==> config.mk <==
export PLATFORM = asap7
export DESIGN_NAME = bayer_quad_gray
export DESIGN_NICKNAME = d
export VERILOG_FILES = /design/src/rtl/img_proc_pkg.sv /design/src/rtl/quad_sum.sv /design/src/rtl/bayer_quad_gray.sv
export SDC_FILE = /design/constraint.sdc
export NUM_CORES = 1
export LEC_CHECK = 0
export ABC_AREA = 1
export BUFFER_PORTS_ARGS = -buffer_cell BUFx2_ASAP7_75t_R
export CORE_ASPECT_RATIO = 1.5
export CORE_MARGIN = 1
export CORE_UTILIZATION = 35
export CORNER = WC
export CTS_CLUSTER_SIZE = 12
export DETAILED_ROUTE_END_ITERATION = 10
export HOLD_SLACK_MARGIN = 12.0
export MAX_ROUTING_LAYER = M5
export PLACE_DENSITY = 0.62
export SLEW_MARGIN = 10
export SYNTH_ARGS = -nofsm -noshare
export SYNTH_HDL_FRONTEND = slang
export SYNTH_SLANG_ARGS = --single-unit
==> constraint.sdc <==
# times in ps, capacitances in fF
create_clock -name clk -period 973 [get_ports clk]
set_input_delay 194.6 -clock clk [delete_from_list [all_inputs] [get_ports clk]]
set_output_delay 194.6 -clock clk [all_outputs]
set_load 3 [all_outputs]
==> src/rtl/img_proc_pkg.sv <==
// Shared types for the Bayer image-processing path: quad sample bundle and framing states.
package img_proc_pkg;

    localparam int unsigned BAYER_W = 12;

    typedef enum logic [1:0] {
        IDLE,
        ACTIVE,
        WAIT
    } quad_state_t;

    typedef struct packed {
        logic [BAYER_W-1:0] g1;
        logic [BAYER_W-1:0] r;
        logic [BAYER_W-1:0] b;
        logic [BAYER_W-1:0] g2;
    } quad_t;

endpackage

==> src/rtl/quad_sum.sv <==
// Registered stage-1 combiner: folds a 2x2 Bayer quad into a 16-bit pixel word.
// RGB565_EN selects RGB565 packing; otherwise the word is 12-bit gray, zero-extended.
module quad_sum
    import img_proc_pkg::*;
(
    input  logic        clk,
    input  logic        rst,
    input  logic        valid_i,
    input  logic        eof_i,
    input  quad_t       quad_i,
    output logic        valid_o,
    output logic        eof_o,
    output logic [15:0] pix_o
);

`ifdef RGB565_EN
    logic [BAYER_W:0] gsum;
    logic [15:0]      rgb_q;

    assign gsum = {1'b0, quad_i.g1} + {1'b0, quad_i.g2};

    always_ff @(posedge clk) begin
        if (rst) begin
            rgb_q <= '0;
        end else if (valid_i) begin
            rgb_q <= {5'(quad_i.r >> 7), 6'(gsum >> 7), 5'(quad_i.b >> 7)};
        end
    end

    assign pix_o = rgb_q;
`else
    logic [BAYER_W+1:0] sum;
    logic [BAYER_W+1:0] sum_q;

    // 14 bits hold four full-scale samples without overflow.
    assign sum = 14'(quad_i.g1) + 14'(quad_i.r) + 14'(quad_i.b) + 14'(quad_i.g2);

    always_ff @(posedge clk) begin
        if (rst) begin
            sum_q <= '0;
        end else if (valid_i) begin
            sum_q <= sum;
        end
    end

    assign pix_o = 16'(sum_q >> 2);
`endif

    always_ff @(posedge clk) begin
        if (rst) begin
            valid_o <= 1'b0;
            eof_o   <= 1'b0;
        end else begin
            valid_o <= valid_i;
            eof_o   <= valid_i && eof_i;
        end
    end

endmodule

==> src/rtl/bayer_quad_gray.sv <==
// Collapses each G R / B G Bayer quad into one half-resolution pixel with frame sync and
// EOL/EOF flags. Define RGB565_EN for RGB565 output instead of 12-bit gray.
module bayer_quad_gray
    import img_proc_pkg::*;
#(
    parameter int unsigned IMG_W = 1280,
    parameter int unsigned IMG_H = 960
) (
    input  logic               clk,
    input  logic               rst,
    input  logic               iDVAL,
    input  logic [BAYER_W-1:0] iTAP0,
    input  logic [BAYER_W-1:0] iTAP1,
    input  logic [11:0]        iX_Cont,
    input  logic [15:0]        iY_Cont,
    output logic [15:0]        oDATA,
    output logic               oVAL,
    output logic               oEOL,
    output logic               oEOF,
    output logic [10:0]        oX,
    output logic [14:0]        oY,
    output logic               oSYNCED
);

    localparam logic [11:0] LAST_X  = 12'(IMG_W - 1);
    localparam logic [15:0] LAST_Y  = 16'(IMG_H - 1);
    localparam logic [10:0] LAST_OX = 11'(IMG_W / 2 - 1);
    localparam logic [14:0] LAST_OY = 15'(IMG_H / 2 - 1);

    quad_state_t        state_q;
    logic [BAYER_W-1:0] p0_q, p1_q;
    logic [10:0]        col_q;
    logic [14:0]        row_q;
    logic               sof, quad_done, quad_acc, quad_last, col_last;
    quad_t              quad;
    logic               s1_valid, s1_eof;
    logic [15:0]        s1_pix;

    assign sof       = iDVAL && (iX_Cont == '0) && (iY_Cont == '0);
    assign quad_done = iDVAL && iX_Cont[0] && iY_Cont[0];
    assign quad_acc  = quad_done && (state_q == ACTIVE);
    assign quad_last = (iX_Cont == LAST_X) && (iY_Cont == LAST_Y);
    assign quad      = '{g1: p0_q, r: iTAP0, b: p1_q, g2: iTAP1};
    assign col_last  = (col_q == LAST_OX);
    assign oSYNCED   = (state_q == ACTIVE);

    always_ff @(posedge clk) begin
        if (rst) begin
            state_q <= IDLE;
        end else begin
            unique case (state_q)
                IDLE, WAIT: if (sof) state_q <= ACTIVE;
                ACTIVE:     if (quad_acc && quad_last) state_q <= WAIT;
                default:    state_q <= IDLE;
            endcase
        end
    end

    // Left-column samples persist across iDVAL gaps until the odd column arrives.
    always_ff @(posedge clk) begin
        if (rst) begin
            p0_q <= '0;
            p1_q <= '0;
        end else if (iDVAL) begin
            p0_q <= iTAP0;
            p1_q <= iTAP1;
        end
    end

    quad_sum u_quad_sum (
        .clk     (clk),
        .rst     (rst),
        .valid_i (quad_acc),
        .eof_i   (quad_last),
        .quad_i  (quad),
        .valid_o (s1_valid),
        .eof_o   (s1_eof),
        .pix_o   (s1_pix)
    );

    always_ff @(posedge clk) begin
        if (rst) begin
            oDATA <= '0;
            oVAL  <= 1'b0;
            oEOL  <= 1'b0;
            oEOF  <= 1'b0;
            oX    <= '0;
            oY    <= '0;
            col_q <= '0;
            row_q <= '0;
        end else begin
            oVAL <= s1_valid;
            oEOL <= s1_valid && col_last;
            oEOF <= s1_valid && s1_eof;
            if (s1_valid) begin
                oDATA <= s1_pix;
                oX    <= col_q;
                oY    <= row_q;
            end
            // A frame start clears the counters; an in-flight pixel keeps its old coordinates.
            if (sof) begin
                col_q <= '0;
                row_q <= '0;
            end else if (s1_valid) begin
                col_q <= (s1_eof || col_last) ? '0 : col_q + 11'd1;
                if (s1_eof) begin
                    row_q <= '0;
                end else if (col_last) begin
                    row_q <= (row_q == LAST_OY) ? '0 : row_q + 15'd1;
                end
            end
        end
    end

endmodule

==> results of run 1 <==
[cell usage after synthesis (all sizes together) (4+ instances only)]
| cell type | instances |
|---|---|
| AOI21 | 47 |
| NAND2 | 44 |
| AND5 | 8 |
| NOR3 | 6 |
| OA21 | 97 |
| AO21 | 43 |
| AND2 | 26 |
| NOR2 | 49 |
| XNOR2 | 14 |
| AOI211 | 8 |
| AND4 | 16 |
| INV | 155 |
| DFFHQN | 107 |
| FA | 15 |
| AND3 | 13 |
| BUF | 31 |
| XOR2 | 17 |
| NAND3 | 4 |
| OAI21 | 12 |
[state kept, by name, summed over array words and instances, names as in the netlist, 11 cells and up]
register,flops
col_q,11
p0_q,12
row_q,15
u_quad_sum.sum_q,12
p1_q,12
oX,11
oY,15
oDATA,12
[per-stage QoR]
| stage | TNS (ps) | hold WS (ps) | total power [µW] | util, % |
|---|---|---|---|---|
| 2_1_floorplan | 0 | 74.1 | 174 | - |
| 3_3_place_gp | -3.72 | 76.3 | 182 | 39.5 |
| 3_5_place_dp | -14.1 | 76.6 | 183 | 39.5 |
| 4_1_cts | 0 | 76.3 | 242 | 40.4 |
| 5_1_grt | 0 | 77.7 | 249 | 40.6 |
| 6_report | 0 | 75.5 | 240 | 40.6 |
[cell usage in the layout, fill, tap and decap left out, drive strengths merged]
| cell | instances |
|---|---|
| AND5 | 8 |
| XNOR2 | 14 |
| TIELO | 4 |
| AO21 | 43 |
| OAI22 | 1 |
| OR3 | 2 |
| OA21 | 97 |
| MAJ | 2 |
| OAI21 | 12 |
| NOR3 | 6 |
| AND3 | 13 |
| OA211 | 1 |
| NAND3 | 4 |
| AND4 | 16 |
| OR5 | 1 |
| DFFHQN | 107 |
| AOI22 | 1 |
| XOR2 | 17 |
| BUF | 115 |
| CKINVDC | 1 |
| OR2 | 2 |
| AO221 | 2 |
| AO22 | 2 |
| INV | 159 |
| AND2 | 26 |
| FA | 15 |
| NAND2 | 44 |
| NOR2 | 49 |
| AOI21 | 47 |
| OR4 | 2 |
| AOI211 | 8 |
[power breakdown]
group / total [µW] / switching, µW / internal, µW
Combinational: 73.1 / 35.5 / 36.7
Sequential: 104 / 0.928 / 103
Clock: 62.2 / 36.7 / 25.4
Total: 240 / 73.2 / 165
[worst max-delay path: cells and delay by family]
kind            cells  cell delay [ps]
fa+ha+maj           6              352
buf+inv             5              124
simple gates        4              122
compound gates      3               93
xor+xnor            1               57
[layer usage]
layer	global-route usage [%]	share of wire (%)	wire length [µm]
M2	12.4	37	603
M6	-	0	0
M3	14.5	54	876
M5	2.30	4.3	69
M7	-	0	0
M4	1.61	4.0	65
[worst max path at each step]
stage | slack [ps] | endpoint | cells past startpoint | start
floorplan | 37 | u_quad_sum.sum_q[11] | 19 | iTAP0[0]
detailed placement | -9 | u_quad_sum.sum_q[11] | 19 | iTAP0[0]
finish | 102 | u_quad_sum.sum_q[11] | 19 | iTAP0[0]
global route | 63 | u_quad_sum.sum_q[11] | 19 | iTAP0[0]
CTS | 100 | u_quad_sum.sum_q[11] | 19 | iTAP0[0]
global placement | -4 | u_quad_sum.sum_q[11] | 19 | iTAP0[0]
[cell families (layout without fill, tap and decap cells)]
group | count (synthesis) | after routing | synth area share (%)
compound gates | 214 | 214 | 25.9
buf+inv | 186 | 275 | 10.4
simple gates | 173 | 173 | 19.0
flops | 107 | 107 | 35.3
xor+xnor | 31 | 31 | 5.62
fa+ha+maj | 17 | 17 | 3.76
other cells | 1 | 4 | 0.0495
[layout make-up]
cell class	instances	share of cell area, %
Multi-Input combinational cell	435	47.8
Inverter	155	6.83
Timing Repair Buffer	104	7.78
Tap cell	142	4.12
Clock buffer	11	1.47
Clock inverter	5	0.712
Tie cell	4	0.174
Sequential cell	107	31.1
==> out/metrics.yaml, run 1 <==
status: "completed"
max_stage_delay_ps: 95
die_area_um2: 321
cts_resized: 0
dp_hpwl_um: 1270
io-pin-count: 101
required_ps: 1047
postSynthCellCount: 729
r2r_end: "u_quad_sum.sum_q[11]"
synthTopCellsByArea: "DFFHQNx1 (35%), OA21x2 (11%), INVx1 (7.6%)"
async_reset_ff_share_pct: 0
synth_warnings: 1
critPathArrivalTime_ps: 945
drc_errors: 0
nFillCells: 1272
min_from: "oDATA[8]"
hold_buffers: 0
period_needed_ps: 871
wl_um: 1610
grt_overflow_total: 0
grt_usage_pct: 8.34
io_buffers: 96
critPathLaunchType: "primary input"
syn2layout_area_growth_pct: 13.6
multi_input_comb_area_um2: 48.0
drtAntennaViolNets: 0
yosysTopAreaCell: "DFFHQNx1"
seq_area_um2: 31.2
slew_headroom_pct: 32.5
dpl-instance-area_um2: 97.8
postCtsSetupRepairBufs: 0
grt_max_degree: 45
finalCritPeriodShare_pct: 89.6
ir_drop_mv: 0.818
powerDensity_nw_per_um2: 2390
cts_made_buffers: 9
hold_class: "flop to flop"
root_buffer: "BUFx4"
holdPathEnd: "oDATA[8]"
first_pass_iters: 3
clk_latency_ps: 101
tightest_slew_ps: 216
drv_cap: 0
syn_area_um2: 88.4
diodes: 0
yosysSeqAreaShare_pct: 35.3
fin_ws_ps: 102
grt_pass1_wl_um: 2660
cts_buffer_depth: 2
min_path_cells: 1
die_w_um: 15.0
hold_violations: 0
syn_area_per_cell_um2: 0.121
critPathMaxFanout: 3
rows: 71
crit_chain: "BUFx2 > NAND2x1 > INVx1 > FAx1 > INVx1 > FAx1 > INVx1 > OA211x2 > FAx1 > FAx1 > INVx1 > FAx1 > MAJx2 > AO21x1 > AND3x1 > NOR3x1 > NOR2x1 > XNOR2x2 > AOI21x1"
r2r_setup_slack_ps: 116
ys_ff_latch: 107
wl_per_cell_um: 1.68
dr_total_vias: 5695
h-tree-depth: 3
cts_tree: "done"
drv_slew: 0
ys.flop_type: "DFFHQNx1"
yosysUniqueCellTypes: 37
clock.fmax_mhz: 1150
first_global_vias: 5834
final_layout_size_suffix_gt1_share_pct: 35.3
r2r-start: "p0_q[0]"
gp_congestion: 0.562
dp.cells: 945
worstRegToRegCells: 19
end_kind: "flop"
clock_sinks: 107
yosysTopAreaCellShare_pct: 35.3
skew_ps: 8.72
p_leak_uw: 1.20
cp_slowest_cell: "FAx1"
worst-setup-path-type: "primary input to flop"
core_um2: 247
crit_top_cell: "FAx1"
drtIter0Drc: 67
nets: 886
stdcell_area_um2: 100
die_h_um: 21.5
path_clk_slew_ps: 46
rsz0062_at_grt: "no"
initial_core_util_pct: 35.7
vias_per_cell: 5.91
stdcell_count: 963
setup_viol: 0
pre_cts_slack_ps: -8.74
Power figures use the tool's default switching activity.
==> run 2, diff against run 1 <==
--- a/config.mk
+++ b/config.mk
@@ -5,7 +5,6 @@
 export SDC_FILE = /design/constraint.sdc
 export NUM_CORES = 1
 export LEC_CHECK = 0
-export ABC_AREA = 1
 export BUFFER_PORTS_ARGS = -buffer_cell BUFx2_ASAP7_75t_R
 export CORE_ASPECT_RATIO = 1.5
 export CORE_MARGIN = 1
==> constraint.sdc (replaced) <==
# times in ps, capacitances in fF
create_clock -name clk -period 1127 [get_ports clk]
set_input_delay 225.4 -clock clk [delete_from_list [all_inputs] [get_ports clk]]
set_output_delay 225.4 -clock clk [all_outputs]
set_load 3 [all_outputs]
==> run 2 against run 1 <==
Against the previous run:
- sequential cell count unchanged
- first-iteration DRC count increased by 85%
- wire length fell by 3.7%
- critical path depth is 2 lower
- via count rose by 0.23%
- hold slack better by 16 ps
- area after synthesis is 2.8% higher
- total power shrank 11%
- non-clock buffer count down 2
- final cell count down 6.5%
- largest power group unchanged
==> out/metrics.yaml, run 2 <==
rows: 72
period_needed_ps: 941
async_reset_ff_share_pct: 0
drc_errors: 0
yosysUniqueCellTypes: 39
wl_per_cell_um: 1.73
required_ps: 1206
nFillCells: 1308
cts_made_buffers: 9
core_um2: 255
grt_usage_pct: 7.73
largestRegisters: "oY: 15 flops, row_q: 15 flops"
dp_hpwl_um: 1210
status: "completed"
fin_ws_ps: 186
diodes: 0
path_clk_slew_ps: 49
cts_resized: 0
top_usage_layer: "M3"
critPathArrivalTime_ps: 1020
synth_warnings: 1
first_global_vias: 5501
postSynthCellCount: 740
yosysTopAreaCellShare_pct: 34.3
wl_um: 1560
grtUsagem3_pct: 12.7
setup_tns_ps: 0
setup_viol: 0
use_m2_pct: 11.8
powerDensity_nw_per_um2: 2180
io-pin-count: 101
syn2layout_area_growth_pct: 7.00
pre_cts_slack_ps: 67.6
p_leak_uw: 1.16
r2r_end: "u_quad_sum.sum_q[13]"
r2r-start: "p0_q[0]"
worstRegToRegCells: 17
clock.fmax_mhz: 1060
layout_common_cells: "INVx1 (109), DFFHQNx1 (106), BUFx2 (102), NAND2x1 (91), OA211x2 (79)"
finalCritPeriodShare_pct: 83.5
die_w_um: 15.2
min_from: "row_q[10]"
gp_congestion: 0.566
postCtsSetupRepairBufs: 0
slew_headroom_pct: 20.1
yosysSeqAreaShare_pct: 34.3
cts_buffer_depth: 2
die_h_um: 21.7
syn_area_um2: 90.9
root_buffer: "BUFx4"
hold_class: "flop to flop"
yosysTopAreaCell: "DFFHQNx1"
finalPower_uw: 212
clk_latency_ps: 103
grt_pass1_wl_um: 2540
hold_violations: 0
clock_sinks: 107
synth_common_cells: "INVx1 (112), DFFHQNx1 (107), BUFx2 (100)"
initial_core_util_pct: 35.6
hold_buffers: 0
cts_tree: "done"
drv_slew: 0
drtAntennaViolNets: 0
r2r_setup_slack_ps: 216
final_common_cell: "INVx1"
worst-setup-path-type: "primary input to flop"
critPathMaxFanout: 4
grt_max_degree: 55
io_buffers: 96
holdPathEnd: "row_q[10]"
nets: 821
ys.flop_type: "DFFHQNx1"
h-tree-depth: 3
dr_total_vias: 5708
final_layout_size_suffix_gt1_share_pct: 40.2
vias_per_cell: 6.34
min_path_cells: 1
ir_drop_mv: 0.596
drv_cap: 0
end_kind: "flop"
use_m4_pct: 1.43
skew_ps: 9.49
die_area_um2: 329
critPathLaunchType: "primary input"
tightest_slew_ps: 256
synthTopCellsByArea: "DFFHQNx1 (34%), OA211x2 (10%), NAND2x1 (8.8%)"
rsz0062_at_grt: "no"
first_pass_iters: 4
drtIter0Drc: 124
ys_ff_latch: 107
syn_area_per_cell_um2: 0.123
yosysMostFrequentCell: "INVx1"
grt_overflow_total: 0
==> run 2: cells by family (layout without fill, tap and decap cells) <==
family          Yosys count  in the layout  share of synthesized area (%)
simple gates            208            208                           20.9
buf+inv                 217            230                           14.2
flops                   107            107                           34.3
other cells               1              4                         0.0481
xor+xnor                 37             37                           6.53
compound gates          144            144                           19.1
fa+ha+maj                26             26                           4.96
==> run 2: worst max path at each step <==
stage / startpoint / endpoint / slack (ps) / cells after the start
floorplan: iTAP0[0] / u_quad_sum.sum_q[9] / 125 / 16
global placement: iTAP0[0] / u_quad_sum.sum_q[11] / 72 / 17
detailed placement: iTAP0[0] / u_quad_sum.sum_q[11] / 68 / 17
CTS: iTAP0[0] / u_quad_sum.sum_q[11] / 184 / 17
global route: iTAP0[0] / u_quad_sum.sum_q[11] / 159 / 17
finish: iTAP0[0] / u_quad_sum.sum_q[13] / 186 / 17
==> run 2: routing by layer <==
metal	share of wire, %	vias to the layer above	wire [µm]
M1	-	2366	-
M2	38	3067	585
M3	51	202	798
M4	4.6	73	72
M5	6.3	0	98
M6	0	0	0
M7	0	-	0
==> run 2: worst max-delay path, cell delays in order <==
cell and delay [ps]:
BUFx2 30, AND2x2 35, FAx1 60, XNOR2x2 72, XNOR2x2 46, FAx1 88, FAx1 59, FAx1 57
INVx1 33, FAx1 49, INVx1 29, MAJx2 51, OA221x2 55, AO211x2 41, AO21x1 36, AND4x1 32
NOR3x1 20
==> run 2: per-stage QoR <==
| step | hold WS [ps] | instance area, µm² | std cells | util, % |
|---|---|---|---|---|
| 3_3_place_gp | 90.3 | 94.7 | 884 | 37.1 |
| 2_1_floorplan | 84.7 | 91.0 | 743 | - |
| 5_1_grt | 96.3 | 97.2 | 900 | 38.1 |
| 6_report | 91.5 | 97.2 | 900 | 38.1 |
| 4_1_cts | 92.0 | 97.2 | 900 | 38.1 |
| 3_5_place_dp | 91.9 | 94.7 | 884 | 37.1 |
==> run 2: cell type report <==
class / count / area (µm²) / area share (%)
clock inverters: 5 / 0.962 / 0.990
well taps: 144 / 4.20 / 4.32
multi-input cells: 415 / 46.7 / 48.1
inverters: 112 / 4.94 / 5.08
tie cells: 4 / 0.175 / 0.180
clock buffers: 11 / 1.56 / 1.60
repair buffers: 102 / 7.44 / 7.65
flip-flops and latches: 107 / 31.2 / 32.1
==> run 2: power by group <==
group | total [µW] | switching (µW) | internal (µW)
Sequential | 91.2 | 1.66 | 89.3
Combinational | 63.5 | 28.8 | 33.9
Clock | 57.5 | 33.4 | 24.1
